## src/rtl/if_fetch_if.sv

```systemverilog
// Fetch-stage bundle: decode-side control (stall/redirect), the
// instruction-memory request/acknowledge channel and the registered
// instruction handed to decode. The fetch unit uses the master modport;
// the surrounding pipeline/memory uses the slave modport.
interface if_fetch_if;
    // Control from downstream stages
    logic        stall;
    logic        redirect;
    logic [31:0] redirect_pc;

    // Instruction-memory channel
    logic        mem_req;
    logic [31:0] mem_addr;
    logic        mem_ack;
    logic [31:0] mem_rdata;

    // Instruction delivered to decode
    logic [31:0] ins;
    logic [31:0] npc_o;
    logic        ins_valid;

    modport master (
        input  stall,
        input  redirect,
        input  redirect_pc,
        input  mem_ack,
        input  mem_rdata,
        output mem_req,
        output mem_addr,
        output ins,
        output npc_o,
        output ins_valid
    );

    modport slave (
        output stall,
        output redirect,
        output redirect_pc,
        output mem_ack,
        output mem_rdata,
        input  mem_req,
        input  mem_addr,
        input  ins,
        input  npc_o,
        input  ins_valid
    );
endinterface

```

## src/rtl/if_fetch.sv

```systemverilog
// Instruction fetch stage.
// Issues one word-aligned read per cycle while in REQ, keeps the address
// stable until the memory acknowledges, and hands the returned word to
// decode together with its fall-through address. A decode stall that
// coincides with an acknowledge parks the word in a one-entry hold buffer
// (state HOLD, no request). Redirects win over stall; a redirect that
// arrives while a request is still outstanding is remembered as pending,
// and the late data for the abandoned address is dropped on its ack.
module if_fetch #(
    parameter logic [31:0] RESET_PC = 32'h0000_0000
) (
    input  logic          clk,
    input  logic          rst,
    if_fetch_if.master    bus
);

    typedef enum logic {
        S_REQ  = 1'b0,
        S_HOLD = 1'b1
    } state_t;

    state_t      state_reg;
    logic [31:0] pc_reg;
    logic [31:0] hold_ins_reg;
    logic [31:0] hold_npc_reg;
    logic        pend_reg;
    logic [31:0] pend_pc_reg;
    logic [31:0] ins_reg;
    logic [31:0] npc_reg;
    logic        ins_valid_reg;
    // Tracks state==S_REQ except in the first cycle after reset release,
    // so the request line stays low while reset is asserted.
    logic        mem_req_reg;

    logic [31:0] pc_plus4;
    logic [31:0] redirect_target;
    logic        stall;
    logic        redirect;
    logic        mem_ack;
    logic [31:0] mem_rdata;

    assign stall     = bus.stall;
    assign redirect  = bus.redirect;
    assign mem_ack   = bus.mem_ack;
    assign mem_rdata = bus.mem_rdata;

    // Sequential fall-through address; wraps naturally at 2^32.
    assign pc_plus4 = pc_reg + 32'd4;

    // Branch targets are forced to word alignment.
    assign redirect_target = bus.redirect_pc & 32'hFFFF_FFFC;

    // Fetch FSM: pc, hold buffer, pending redirect and decode outputs.
    always_ff @(posedge clk or negedge rst) begin
        if (!rst) begin
            state_reg     <= S_REQ;
            pc_reg        <= RESET_PC;
            hold_ins_reg  <= 32'h0000_0000;
            hold_npc_reg  <= 32'h0000_0000;
            pend_reg      <= 1'b0;
            pend_pc_reg   <= 32'h0000_0000;
            ins_reg       <= 32'h0000_0000;
            npc_reg       <= 32'h0000_0000;
            ins_valid_reg <= 1'b0;
            mem_req_reg   <= 1'b0;
        end else begin
            case (state_reg)
                S_REQ: begin
                    mem_req_reg <= 1'b1;
                    if (!mem_req_reg) begin
                        // First cycle out of reset: nothing outstanding yet,
                        // so a redirect can be applied to pc directly.
                        if (redirect) begin
                            pc_reg        <= redirect_target;
                            ins_reg       <= 32'h0000_0000;
                            ins_valid_reg <= 1'b0;
                        end
                    end else if (redirect) begin
                        ins_reg       <= 32'h0000_0000;
                        ins_valid_reg <= 1'b0;
                        if (mem_ack) begin
                            // Request completes now: drop the data, jump.
                            pc_reg   <= redirect_target;
                            pend_reg <= 1'b0;
                        end else begin
                            // Request still in flight: keep mem_addr stable
                            // and remember where to go once it is acked.
                            // A newer redirect simply overwrites the target.
                            pend_reg    <= 1'b1;
                            pend_pc_reg <= redirect_target;
                        end
                    end else if (mem_ack && pend_reg) begin
                        // Late data for an abandoned address: discard it.
                        pc_reg   <= pend_pc_reg;
                        pend_reg <= 1'b0;
                        if (!stall) begin
                            ins_reg       <= 32'h0000_0000;
                            ins_valid_reg <= 1'b0;
                        end
                    end else if (mem_ack) begin
                        pc_reg <= pc_plus4;
                        if (stall) begin
                            // Decode is busy: park the word and stop
                            // requesting until it has been handed over.
                            hold_ins_reg <= mem_rdata;
                            hold_npc_reg <= pc_plus4;
                            state_reg    <= S_HOLD;
                            mem_req_reg  <= 1'b0;
                        end else begin
                            ins_reg       <= mem_rdata;
                            npc_reg       <= pc_plus4;
                            ins_valid_reg <= 1'b1;
                        end
                    end else if (!stall) begin
                        // Memory wait state: present a bubble to decode.
                        ins_reg       <= 32'h0000_0000;
                        ins_valid_reg <= 1'b0;
                    end
                end

                S_HOLD: begin
                    if (redirect) begin
                        // Parked word is on the wrong path: drop it and
                        // request the target immediately, even under stall.
                        pc_reg        <= redirect_target;
                        hold_ins_reg  <= 32'h0000_0000;
                        hold_npc_reg  <= 32'h0000_0000;
                        ins_reg       <= 32'h0000_0000;
                        ins_valid_reg <= 1'b0;
                        state_reg     <= S_REQ;
                        mem_req_reg   <= 1'b1;
                    end else if (!stall) begin
                        ins_reg       <= hold_ins_reg;
                        npc_reg       <= hold_npc_reg;
                        ins_valid_reg <= 1'b1;
                        state_reg     <= S_REQ;
                        mem_req_reg   <= 1'b1;
                    end
                end
            endcase
        end
    end

    assign bus.mem_req   = mem_req_reg;
    assign bus.mem_addr  = pc_reg;
    assign bus.ins       = ins_reg;
    assign bus.npc_o     = npc_reg;
    assign bus.ins_valid = ins_valid_reg;

endmodule
```

## src/flat_wrapper.sv

```systemverilog
// flat-port wrapper written by rule: the top's interface ports become plain ports
module if_fetch_flat 
#(
    parameter logic [31:0] RESET_PC = 32'h0000_0000
)
  (clk, rst, bus_stall, bus_redirect, bus_redirect_pc, bus_mem_ack, bus_mem_rdata, bus_mem_req, bus_mem_addr, bus_ins, bus_npc_o, bus_ins_valid);
  if_fetch_if bus_i ();
  input  logic clk;
  input  logic rst;
  input wire logic [$bits(bus_i.stall)-1:0] bus_stall;
  input wire logic [$bits(bus_i.redirect)-1:0] bus_redirect;
  input wire logic [$bits(bus_i.redirect_pc)-1:0] bus_redirect_pc;
  input wire logic [$bits(bus_i.mem_ack)-1:0] bus_mem_ack;
  input wire logic [$bits(bus_i.mem_rdata)-1:0] bus_mem_rdata;
  output wire logic [$bits(bus_i.mem_req)-1:0] bus_mem_req;
  output wire logic [$bits(bus_i.mem_addr)-1:0] bus_mem_addr;
  output wire logic [$bits(bus_i.ins)-1:0] bus_ins;
  output wire logic [$bits(bus_i.npc_o)-1:0] bus_npc_o;
  output wire logic [$bits(bus_i.ins_valid)-1:0] bus_ins_valid;
  assign bus_i.stall = bus_stall;
  assign bus_i.redirect = bus_redirect;
  assign bus_i.redirect_pc = bus_redirect_pc;
  assign bus_i.mem_ack = bus_mem_ack;
  assign bus_i.mem_rdata = bus_mem_rdata;
  assign bus_mem_req = bus_i.mem_req;
  assign bus_mem_addr = bus_i.mem_addr;
  assign bus_ins = bus_i.ins;
  assign bus_npc_o = bus_i.npc_o;
  assign bus_ins_valid = bus_i.ins_valid;
  if_fetch #(.RESET_PC(RESET_PC)) u_core (.clk(clk), .rst(rst), .bus(bus_i));
endmodule
```

## config.mk

```make
export PLATFORM = ihp-sg13g2
export DESIGN_NAME = if_fetch_flat
export DESIGN_NICKNAME = d
export VERILOG_FILES = /design/src/rtl/if_fetch_if.sv /design/src/rtl/if_fetch.sv /design/src/flat_wrapper.sv
export SDC_FILE = /design/constraint.sdc
export NUM_CORES = 1
export LEC_CHECK = 0
export ABC_AREA = 1
export BUFFER_PORTS_ARGS = -buffer_cell sg13g2_buf_2
export CAP_MARGIN = 20
export CORE_UTILIZATION = 50
export DETAILED_ROUTE_END_ITERATION = 6
export PLACE_DENSITY = 0.74
export SETUP_SLACK_MARGIN = 0.1
export SLEW_MARGIN = 20
export SYNTH_ARGS = -nofsm -noshare
export SYNTH_HDL_FRONTEND = slang
export SYNTH_SLANG_ARGS = --single-unit
```

## constraint.sdc

```tcl
create_clock -name clk -period 2.4 [get_ports clk]
set_input_delay 0.12 -clock clk [delete_from_list [all_inputs] [get_ports clk]]
set_output_delay 0.12 -clock clk [all_outputs]
set_load 0.01 [all_outputs]
```

; Yosys cells after proc, flatten, opt, wreduce, memory -nomap -nowiden
; Cells that the tools add are included.
; W data, S select, Z words.
[word_totals]
register_bits = 194
inputBits = 69
[op_classes]
n_reduce_logical = 8
mux = 64
n_addsub = 1
bitwise = 2
eq_ne = 14
[ops]
columns = op, count
row1 = $mux W32, 32
row2 = $pmux W32 S2, 5
row3 = $add A32 B3 Y32 const B, 1
row4 = $mux W1, 24
row5 = $ne A2 B2 Y1 const B, 8
row6 = $ne A4 B4 Y1 const B, 2
row7 = $reduce_and A7 Y1, 1
row8 = $pmux W1 S2, 3
row9 = $reduce_and A3 Y1, 2
row10 = $reduce_and A6 Y1, 1
row11 = $ne A5 B4 Y1 const B, 1
row12 = $reduce_and A4 Y1, 1
row13 = $ne A3 B2 Y1 const B, 1
row14 = $ne A3 B3 Y1 const B, 1
row15 = $ne A2 B1 Y1 const B, 1
row16 = $not A1 Y1, 2
row17 = $reduce_and A2 Y1, 1
row18 = $reduce_bool A2 Y1, 1
row19 = $logic_and A1 B1 Y1, 1

; Logic depth before layout (Yosys ltp)
; Gate-level depths: netlist of the first run.
[depth]
word_depth = 7
mapped_depth = 18
mapped_depth_nobuf = 16

; Worst setup path before layout of the first run
; Ideal clock, no wire load.
[synth_path]
path_kind = flip-flop to flip-flop
from = register u_core.pc_reg[2] (netlist: u_core.bus.mem_addr[2])
to = register u_core.npc_reg[28] (netlist: u_core.bus.npc_o[28])
stages_incl_launch_ff = 17
setup_ps = 128
arrival_ps = 2295
slack_ps = -23
period_less_slack_ps = 2423
required_time_ps = 2272
cell_sequence = dfrbpq_1 -> buf_16 -> nand2_2 -> nor3_2 -> nand4_1 -> nor3_2 -> nand4_1 -> nor3_2 -> nand4_1 -> buf_4 -> nor3_2 -> nand4_1 -> nor2_2 -> nand2_2 -> xor2_1 -> nand2b_1 -> a22oi_1
[synth_via]
elab_chain_len = 7
[synth_lines]
columns = element, line_no
row1 = from (decl), if_fetch.sv:23  ; logic [31:0] pc_reg;
row2 = from (signal assigned), if_fetch.sv:74  ; pc_reg <= redirect_target;
row3 = from (signal assigned), if_fetch.sv:83  ; pc_reg <= redirect_target;
row4 = from (signal assigned), if_fetch.sv:94  ; pc_reg <= pend_pc_reg;
row5 = $add A32 B3 Y32, if_fetch.sv:48  ; assign pc_plus4 = pc_reg + 32'd4;
row6 = $mux W32, if_fetch.sv:102  ; if (stall) begin
row7 = $mux W32, if_fetch.sv:100  ; end else if (mem_ack) begin
row8 = $mux W32, if_fetch.sv:92  ; end else if (mem_ack && pend_reg) begin
row9 = $mux W32, if_fetch.sv:78  ; end else if (redirect) begin
row10 = $mux W32, if_fetch.sv:70  ; if (!mem_req_reg) begin
row11 = $pmux W32 S2, if_fetch.sv:67  ; case (state_reg)
row12 = to (signal assigned), if_fetch.sv:111  ; npc_reg <= pc_plus4;
row13 = to (signal assigned), if_fetch.sv:134  ; npc_reg <= hold_npc_reg;
row14 = to (decl), if_fetch.sv:29  ; logic [31:0] npc_reg;
; No other way between the ends. The select of a mux whose other input is x is not followed.
; A chain may end at the register's enable or synchronous reset.

; Worst setup path in the final report of the first run
[layout_path]
from = register u_core.pc_reg[3] (netlist: u_core.bus.mem_addr[3])
to = register u_core.npc_reg[28] (netlist: u_core.bus.npc_o[28])
; The elaborated chain is that of the path after synthesis.

==> results.yml, run 1 <==
finish:
  nNetsFinal: 1514
  antenna_cells: 0
  fillers: 1625
  regArea_um2: 9510
  area_growth_pct: 27.8
  drive_gt1_frac: 0.179
  multi_input_area_um2: 6260
  utilization: 0.653
sta:
  max_slew_margin: 0.831
  setup_viol: 0
  drv_slew: 0
  drv_fanout: 1
  fin_hold_ws_ns: 0.0654
  clock_skew_ns: 0.00666
  worstMarginPinSlew_ns: 0.423
  finalHoldViolCount: 0
  fmaxAchievable_mhz: 428
  tns_ns: 0
  fin_crit_ns: 2.34
  rsz0062_at_grt: "true"
  min_period_over_period: 0.974
clock_tree:
  clock_path_buffers: 3
  clock-root-buffer: "buf_8"
  path_clk_slew_ns: 0.03
  tritoncts: "built"
  numCtsBuffers: 49
  cts_sinks: 194
  clkLatencyLatePin_ns: 0.37
  h-tree-depth: 5
global_routing:
  overflow: 0
  grt_pass1_wl_um: 58400
  grt_pass1_vias: 8806
  grt_use_total: 0.103
  grt_max_degree: 17
  antenna_found_initial: 0
setup_path:
  startpoint: "u_core.bus.mem_addr[3]"
  start_kind: "flip-flop"
  crit_arrival_ns: 2.58
  worstPathMaxFanout: 5
  worstReg2RegEnd: "u_core.bus.npc_o[28]"
  path_delay_family: "simple AND/OR/NAND/NOR gates"
  slowest_delay_ns: 0.20
  crit_buf_inv: 1
  reg2reg_depth: 15
  path_class: "reg -> reg"
  end_kind: "flip-flop"
  worstPathRequired_ns: 2.64
  crit_slowest_cell: "dfrbpq_2"
  cp_cell_sequence: "nand2_2 > nor3_2 > nand4_1 > nor3_2 > nand4_1 > nor3_2 > nand4_1 > nor3_2 > nand4_1 > buf_4 > nor2_2 > nand2_2 > xor2_1 > nand2b_1 > a22oi_1"
  r2r_slack_ns: 0.06
  rr_startpoint: "u_core.bus.mem_addr[3]"
floorplanning:
  initial_core_util: 0.511
  coreArea_um2: 33400
  die_h_um: 220
  die-area_um2: 48300
  taps: 0
  rows: 48
  die_x_um: 220
  ios: 167
synthesis:
  synth_seq_cells: 194
  syn_area_per_cell_um2: 15.8
  synthCells: 1079
  yosysSeqAreaShare: 0.556
  synth_cell_types: 28
  synthMuxAreaShare: 0.0350
  syn-num-nets: 1148
  yosys_warnings: 1
  syn_area_um2: 17100
  synth_xor_area_frac: 0.0144
  synth_compound_area_frac: 0.167
  synth_comb_area_leader: "compound AO/OA/AOI/OAI gates"
  yosys.area_share.simple: 0.146
detailed_routing:
  firstDrtPassIters: 5
  wl_per_cell_um: 26.0
  ant_nets: 0
  dr_total_vias: 8623
  avgViaCountPerCell: 5.96
  routed_wl_um: 37700
  route.detailed.drc: 0
  drt-initial-drc-count: 491
power_and_ir_drop:
  vdd_drop_max_mv: 12.0
  power_density_nw_per_um2: 476
  totalPowerFinal_mw: 10.4
  total_leakage_power_nw: 886
outcome:
  status: "complete, but fails checks"
  violations: "max-fanout violations"
hold_path:
  hold_end: "u_core.bus.mem_addr[12]"
  hp-class: "in -> reg"
  min_path_cells: 3
  min_from: "bus_redirect"
placed_design:
  port_buffers: 164
  dpl.hpwl_um: 28100
  routabilityCongestion: 0.532
run:
  cap_violations: 0
==> logic make-up (layout without fill, tap and decap cells) <==
logic type                count (synthesis)  after routing
and+or+nand+nor                         314            314
AOI/OAI and AO/OA                       298            298
buffers and inverters                   223            590
DFF                                     194            194
muxes                                    33             33
xor gates and xnor gates                 17             17
==> Yosys cell counts <==
cell        n  area [um2]
nand2b_2    1        14.5
inv_1     157         855
buf_16      1        45.4
nand4_1     8        87.1
nand3_1    29         263
xor2_1      2        29.0
buf_1      62         450
a21o_1      1        12.7
nor3_2      5        81.6
nor3_1      1        9.07
nand2_2     6        65.3
nor2b_1     7        63.5
and2_1      4        36.3
nor2_1     35         254
a21oi_1    65         590
nand3b_1    2        25.4
mux2_1     33         599
nand2b_1   11        99.8
a22oi_1    44         477
xnor2_1    15         218
buf_2       1        9.07
dfrbpq_1  194        9500
nand2_1   204        1480
o21ai_1   176        1600
nor2_2      1        10.9
buf_4       1        14.5
a221oi_1   12         174
buf_8       1        23.6
==> worst max path at each step <==
stage	end	slack [ns]	cells past startpoint
CTS	u_core.bus.npc_o[28]	0.1	15
finish	u_core.bus.npc_o[28]	0.06	15
global route	u_core.hold_npc_reg[31]	-0.11	15
floorplan	u_core.bus.npc_o[28]	0.02	16
global placement	u_core.bus.mem_addr[28]	0.06	14
detailed placement	u_core.bus.npc_o[28]	-0.03	14
==> cell usage in the layout, fill, tap and decap left out, types with 11 or more instances in the layout <==
cell,n
nor2_1,32
dfrbpq_1,192
a21oi_1,64
mux2_1,33
buf_16,16
nand3_1,29
dlygate4sd3_1,64
a221oi_1,12
o21ai_1,176
buf_8,33
buf_1,143
inv_1,158
xnor2_1,15
nand2_2,20
nand2_1,190
buf_2,171
nand2b_1,11
a22oi_1,44
==> stage by stage <==
step           cells  setup WS [ns]  instance area (um2)
2_1_floorplan   1079         0.0219                17100
3_3_place_gp    1310         0.0611                19000
3_5_place_dp    1310        -0.0276                19000
4_1_cts         1428         0.0963                21600
5_1_grt         1446         -0.106                21800
6_report        1446         0.0621                21800
==> repair_timing <==
item / in CTS / in global routing
pin swaps: 1 / 18
setup buffers: 3 / 17
hold buffers: 63 / 1
hold endpoints to repair: 83 / 4
endpoints found under the setup margin: 16 / 21
resized for setup: 0 / 21
==> metal layers <==
| layer | part of all wire | global-route usage | vias up | wire length, um |
|---|---|---|---|---|
| Metal4 | 0.031 | 0.000364 | 0 | 1150 |
| Metal5 | 0 | 0 | - | 0 |
| Metal1 | - | - | 4435 | - |
| Metal2 | 0.50 | 0.245 | 3944 | 18700 |
| Metal3 | 0.47 | 0.173 | 244 | 17800 |
==> cell type report <==
cell class	count	area share
clock buffers	50	0.0692
clock inverters	2	0.000499
inverters	157	0.0392
multi-input cells	662	0.287
flip-flops and latches	194	0.435
repair buffers	381	0.169
==> report_power, final <==
group          switching (mW)  internal, mW  total [mW]
logic                   0.951         0.719        1.67
clock network           0.981          1.98        2.97
registers               0.321          5.43        5.75
==> worst register-to-register path, stage delays in order, from the launching register on <==
cell      delay [ns]
dfrbpq_2        0.20
nand2_2         0.07
nor3_2          0.12
nand4_1         0.16
nor3_2          0.16
nand4_1         0.19
nor3_2          0.15
nand4_1         0.15
nor3_2          0.20
nand4_1         0.16
buf_4           0.13
nor2_2          0.12
nand2_2         0.09
xor2_1          0.13
nand2b_1        0.11
a22oi_1         0.07
Power figures use the tool's default switching activity.
==> inputs of run 2 (changes only) <==
--- a/config.mk
+++ b/config.mk
@@ -10,6 +10,7 @@
 export CAP_MARGIN = 20
 export CORE_UTILIZATION = 50
 export DETAILED_ROUTE_END_ITERATION = 6
+export MAX_ROUTING_LAYER = Metal4
 export PLACE_DENSITY = 0.74
 export SETUP_SLACK_MARGIN = 0.1
 export SLEW_MARGIN = 20
==> run 2 against run 1 <==
Net effect: the flow still finishes with violations (max-fanout violations); first-iteration DRC count decreased by 7.5%; routed wire length about the same; total power about the same; via count down 0.61%; fmax down 0.27%; setup slack worse by 0.0064 ns; largest cell class unchanged; clock power about the same; design area is the same; die area unchanged.
==> results.yml, run 2 (synthesis results as in run 1) <==
outcome:
  status: "complete, but fails checks"
  violations: "max-fanout violations"
sta:
  drv_slew: 0
  fin_crit_ns: 2.34
  min_period_over_period: 0.977
  drv_fanout: 1
  worstMarginPinSlew_ns: 0.403
  finalHoldViolCount: 0
  max_slew_margin: 0.839
  rsz0062_at_grt: "true"
  clock_skew_ns: 0.00539
  setup_viol: 0
  fmaxAchievable_mhz: 427
detailed_routing:
  metal3_wirelength_um: 17800
  wl_metal2_um: 18700
  wl_per_cell_um: 26.1
  avgViaCountPerCell: 5.93
  firstDrtPassIters: 4
  dr_total_vias: 8570
  ant_nets: 0
  wl_metal4_um: 1240
  routed_wl_um: 37700
  drt-initial-drc-count: 454
  route.detailed.drc: 0
global_routing:
  grt_pass1_wl_um: 58600
  antenna_found_initial: 0
  grt_max_degree: 17
  grt_pass1_vias: 8858
  overflow: 0
  grt_use_total: 0.143
placed_design:
  port_buffers: 164
  routabilityCongestion: 0.663
  dpl.hpwl_um: 28100
  dp.cells: 1310
floorplanning:
  coreArea_um2: 33400
  die-area_um2: 48300
  initial_core_util: 0.511
  die_h_um: 220
  rows: 48
  taps: 0
  ios: 167
  die_x_um: 220
clock_tree:
  clock_path_buffers: 3
  h-tree-depth: 5
  clkLatencyLatePin_ns: 0.37
  cts_sinks: 194
  tritoncts: "built"
  numCtsBuffers: 49
  path_clk_slew_ns: 0.03
  clock-root-buffer: "buf_8"
power_and_ir_drop:
  power_density_nw_per_um2: 475
  totalPowerFinal_mw: 10.4
  vdd_drop_max_mv: 12.1
  total_leakage_power_nw: 886
setup_path:
  crit_buf_inv: 1
  rr_startpoint: "u_core.bus.mem_addr[3]"
  start_kind: "flip-flop"
  slowest_delay_ns: 0.20
  path_class: "reg -> reg"
  reg2reg_depth: 15
  worstPathMaxFanout: 5
  r2r_slack_ns: 0.06
  cp_cell_sequence: "nand2_2 > nor3_2 > nand4_1 > nor3_2 > nand4_1 > nor3_2 > nand4_1 > nor3_2 > nand4_1 > buf_4 > nor2_2 > nand2_2 > xor2_1 > nand2b_1 > a22oi_1"
  startpoint: "u_core.bus.mem_addr[3]"
  crit_arrival_ns: 2.59
  worstPathRequired_ns: 2.64
  critical_path_depth: 15
  path_delay_family: "simple AND/OR/NAND/NOR gates"
  end_kind: "flip-flop"
  crit_slowest_cell: "dfrbpq_2"
  worstReg2RegEnd: "u_core.bus.npc_o[28]"
run:
  cap_violations: 0
hold_path:
  hold_end: "u_core.pend_reg"
  hp-class: "in -> reg"
  min_from: "bus_mem_ack"
  min_path_cells: 4
finish:
  nNetsFinal: 1514
  final_common_cell: "dfrbpq_1"
  area_growth_pct: 27.8
  drive_gt1_frac: 0.179
  final_cells: 1446
  antenna_cells: 0
  layout_common_cells: "dfrbpq_1, nand2_1, o21ai_1"
==> run 2: worst reg2reg max path, stage by stage, from the launching register on <==
cell and delay [ns]:
dfrbpq_2 0.20, nand2_2 0.07, nor3_2 0.12, nand4_1 0.16, nor3_2 0.16, nand4_1 0.20
nor3_2 0.15, nand4_1 0.15, nor3_2 0.20, nand4_1 0.16, buf_4 0.13, nor2_2 0.12
nand2_2 0.09, xor2_1 0.13, nand2b_1 0.11, a22oi_1 0.07
==> run 2: what timing repair did <==
item / in CTS / in global routing
hold buffers: 63 / 1
setup buffers: 3 / 17
pin swaps: 1 / 18
setup endpoints to repair: 16 / 21
cloned: 0 / 0
endpoints found under the hold margin: 83 / 4
resized for setup: 0 / 21
==> run 2: area by class of cell <==
cell class | instances | area (um2)
Clock buffer | 50 | 1510
Multi-Input combinational cell | 662 | 6260
Timing Repair Buffer | 381 | 3690
Sequential cell | 194 | 9510
Inverter | 157 | 856
Clock inverter | 2 | 10.9
Fill cell | 1625 | 11600
==> run 2: power breakdown <==
group	internal [mW]	switching, mW	total (mW)
sequential	5.43	0.322	5.75
combinational	0.719	0.945	1.66
clock	1.98	0.979	2.96
==> run 2: how the worst max path moves through the flow <==
stage	to	slack, ns
floorplan	u_core.bus.npc_o[28]	0.02
global placement	u_core.bus.mem_addr[28]	0.06
detailed placement	u_core.bus.npc_o[28]	-0.03
CTS	u_core.bus.npc_o[28]	0.1
global route	u_core.hold_npc_reg[31]	-0.11
finish	u_core.bus.npc_o[28]	0.06
==> run 2: routing by layer <==
layer   up-vias  share of wire  global-route usage
Metal5        -              0                   -
Metal4        0          0.033            0.000364
Metal3      234           0.47               0.173
Metal2     3903           0.50               0.247
Metal1     4433              -                   -
==> run 2: metrics by stage <==
stage	TNS (ns)	cell area (um2)	utilization	setup slack (ns)	hold slack, ns
after CTS	0	21600	0.647	0.0963	0.00210
final	0	21800	0.653	0.0557	0.0625
after global placement	0	19000	0.569	0.0611	0.278
after global routing	-0.915	21800	0.653	-0.106	0.0646
after floorplan	0	17100	-	0.0219	0.217
after detailed placement	-0.0500	19000	0.569	-0.0276	0.282
==> inputs of run 3 (changes only) <==
--- a/config.mk
+++ b/config.mk
@@ -9,6 +9,8 @@
 export BUFFER_PORTS_ARGS = -buffer_cell sg13g2_buf_2
 export CAP_MARGIN = 20
 export CORE_UTILIZATION = 50
+export CTS_BUF_LIST = sg13g2_buf_4
+export CTS_CLUSTER_DIAMETER = 80
 export DETAILED_ROUTE_END_ITERATION = 6
 export MAX_ROUTING_LAYER = Metal4
 export PLACE_DENSITY = 0.74
==> run 3 against run 2 <==
Net effect: the run still ends with max-fanout violations unresolved; die area is the same; non-clock buffer count increased by 4; combinational power about the same; fmax up 0.59%; design area fell by 3.5%; first-iteration DRC count decreased by 8.6%; register-to-register slack hardly changed; global-route usage fell by 0.11 points.
==> results.yml, run 3 (synthesis results as in run 1) <==
outcome:
  status: "complete, but fails checks"
  violations: "max-fanout violations"
finish:
  multi_input_area_um2: 6250
  antenna_cells: 0
  final_common_cell: "nand2_1"
  fillers: 1696
  area_growth_pct: 23.3
  regArea_um2: 9510
  drive_gt1_frac: 0.177
  final_cells: 1450
  layout_common_cells: "nand2_1, dfrbpq_1, o21ai_1"
  nNetsFinal: 1518
global_routing:
  gr-usage-metal4: 0.00100
  grt_pass1_vias: 8854
  grt_use_total: 0.142
  grt_max_degree: 17
  grt_pass1_wl_um: 58100
  gr-max-usage-layer: "Metal2"
  metal3_usage: 0.175
  antenna_found_initial: 0
  overflow: 0
  globalRoutemetal2Util: 0.239
detailed_routing:
  ant_nets: 0
  routed_wl_um: 37500
  avgViaCountPerCell: 5.91
  dr_total_vias: 8565
  route.detailed.drc: 0
  wl_per_cell_um: 25.9
  drt-initial-drc-count: 415
  firstDrtPassIters: 4
floorplanning:
  taps: 0
  initial_core_util: 0.511
  coreArea_um2: 33400
  die_x_um: 220
  ios: 167
  rows: 48
  die-area_um2: 48300
  die_h_um: 220
clock_tree:
  h-tree-depth: 5
  numCtsBuffers: 49
  tritoncts: "built"
  path_clk_slew_ns: 0.05
  cts_sinks: 194
  clock_path_buffers: 3
  clock-root-buffer: "buf_4"
  clkLatencyLatePin_ns: 0.41
power_and_ir_drop:
  total_leakage_power_nw: 904
  power_density_nw_per_um2: 422
  vdd_drop_max_mv: 7.04
setup_path:
  worstPathMaxFanout: 4
  crit_slowest_cell: "nand4_1"
  cp_cell_sequence: "nand2_2 > nor3_2 > nand4_1 > nor3_2 > nand4_1 > nor3_2 > nand4_1 > nor3_2 > nand4_1 > buf_1 > nor2_2 > buf_2 > nand2_2 > nand2_2 > nand2_2 > nand2_2 > nand2b_2 > a22oi_1"
  end_kind: "flip-flop"
  path_class: "reg -> reg"
  crit_top_cell: "nand2_2"
  crit_arrival_ns: 2.60
  slowest_delay_ns: 0.21
  start_kind: "flip-flop"
  worstPathRequired_ns: 2.67
run:
  cap_violations: 0
sta:
  clock_skew_ns: 0.0172
  fin_crit_ns: 2.33
  worstMarginPinSlew_ns: 0.398
  setup_viol: 0
  drv_slew: 0
  setup_slack_ns: 0.0693
  min_period_over_period: 0.971
  rsz0062_at_grt: "true"
  drv_fanout: 1
  max_slew_margin: 0.841
  tns_ns: 0
  finalHoldViolCount: 0
  fmaxAchievable_mhz: 429
placed_design:
  pre_cts_slack_ns: -0.0276
  dpl.hpwl_um: 28100
  dp.cells: 1310
  routabilityCongestion: 0.663
  port_buffers: 164
hold_path:
  hp-class: "in -> reg"
run 3: changes by cell type in the layout (fill, tap and decap cells not counted), sizes merged:
| cell | delta |
|---|---|
| buf | +2 |
| dlygate4sd3 | +1 |
| inv | +1 |
run 3: metal layers:
metal / up-vias / wire (um)
Metal5: - / 0
Metal2: 3913 / 18600
Metal4: 0 / 1170
Metal3: 213 / 17800
Metal1: 4439 / -
run 3: repair_timing:
| item | in CTS | in global routing |
|---|---|---|
| pin swaps | 4 | 20 |
| hold buffers | 64 | 1 |
| endpoints found under the setup margin | 13 | 30 |
| setup buffers | 5 | 18 |
| hold endpoints to repair | 120 | 1 |
| gates resized for setup | 0 | 19 |
run 3: worst max-delay path: cells and delay by family (launching register included):
family | cells | cell delay [ns]
AO/OA/AOI/OAI | 1 | 0.08
flip-flops | 1 | 0.20
buffers and inverters | 2 | 0.22
AND/OR/NAND/NOR | 15 | 1.70
run 3: final cells by class:
type,count,share of cell area
Sequential cell,194,0.451
Multi-Input combinational cell,662,0.297
Timing Repair Buffer,385,0.177
Inverter,157,0.0407
Clock buffer,49,0.0338
Clock inverter,3,0.000775
run 3: final timing paths:
path | end | depth (start not counted) | from | slack (ns)
min in group asynchronous | u_core.bus.mem_addr[6] | 2 | rst | 0.34
hold / removal | u_core.bus.mem_addr[12] | 3 | bus_redirect | 0.03
setup / recovery | u_core.bus.mem_addr[30] | 18 | u_core.bus.mem_addr[3] | 0.07
setup reg to reg | u_core.bus.mem_addr[30] | 18 | u_core.bus.mem_addr[3] | 0.07
max in group asynchronous | u_core.pend_pc_reg[12] | 5 | rst | 1.31
hold reg to reg | u_core.hold_npc_reg[16] | 2 | u_core.hold_npc_reg[16] | 0.29
run 3: metrics by stage:
step	hold WS (ns)	util	total power [mW]	instance area [um2]
after floorplan	0.217	-	6.59	17100
after global placement	0.278	0.569	7.29	19000
after detailed placement	0.282	0.569	7.34	19000
after CTS	0.00913	0.623	8.88	20900
after global routing	0.0162	0.630	9.30	21100
final	0.0348	0.630	8.90	21100
run 3: where the power goes:
part	switching, mW	internal, mW
registers	0.323	5.41
clock network	0.758	0.752
logic	0.938	0.720
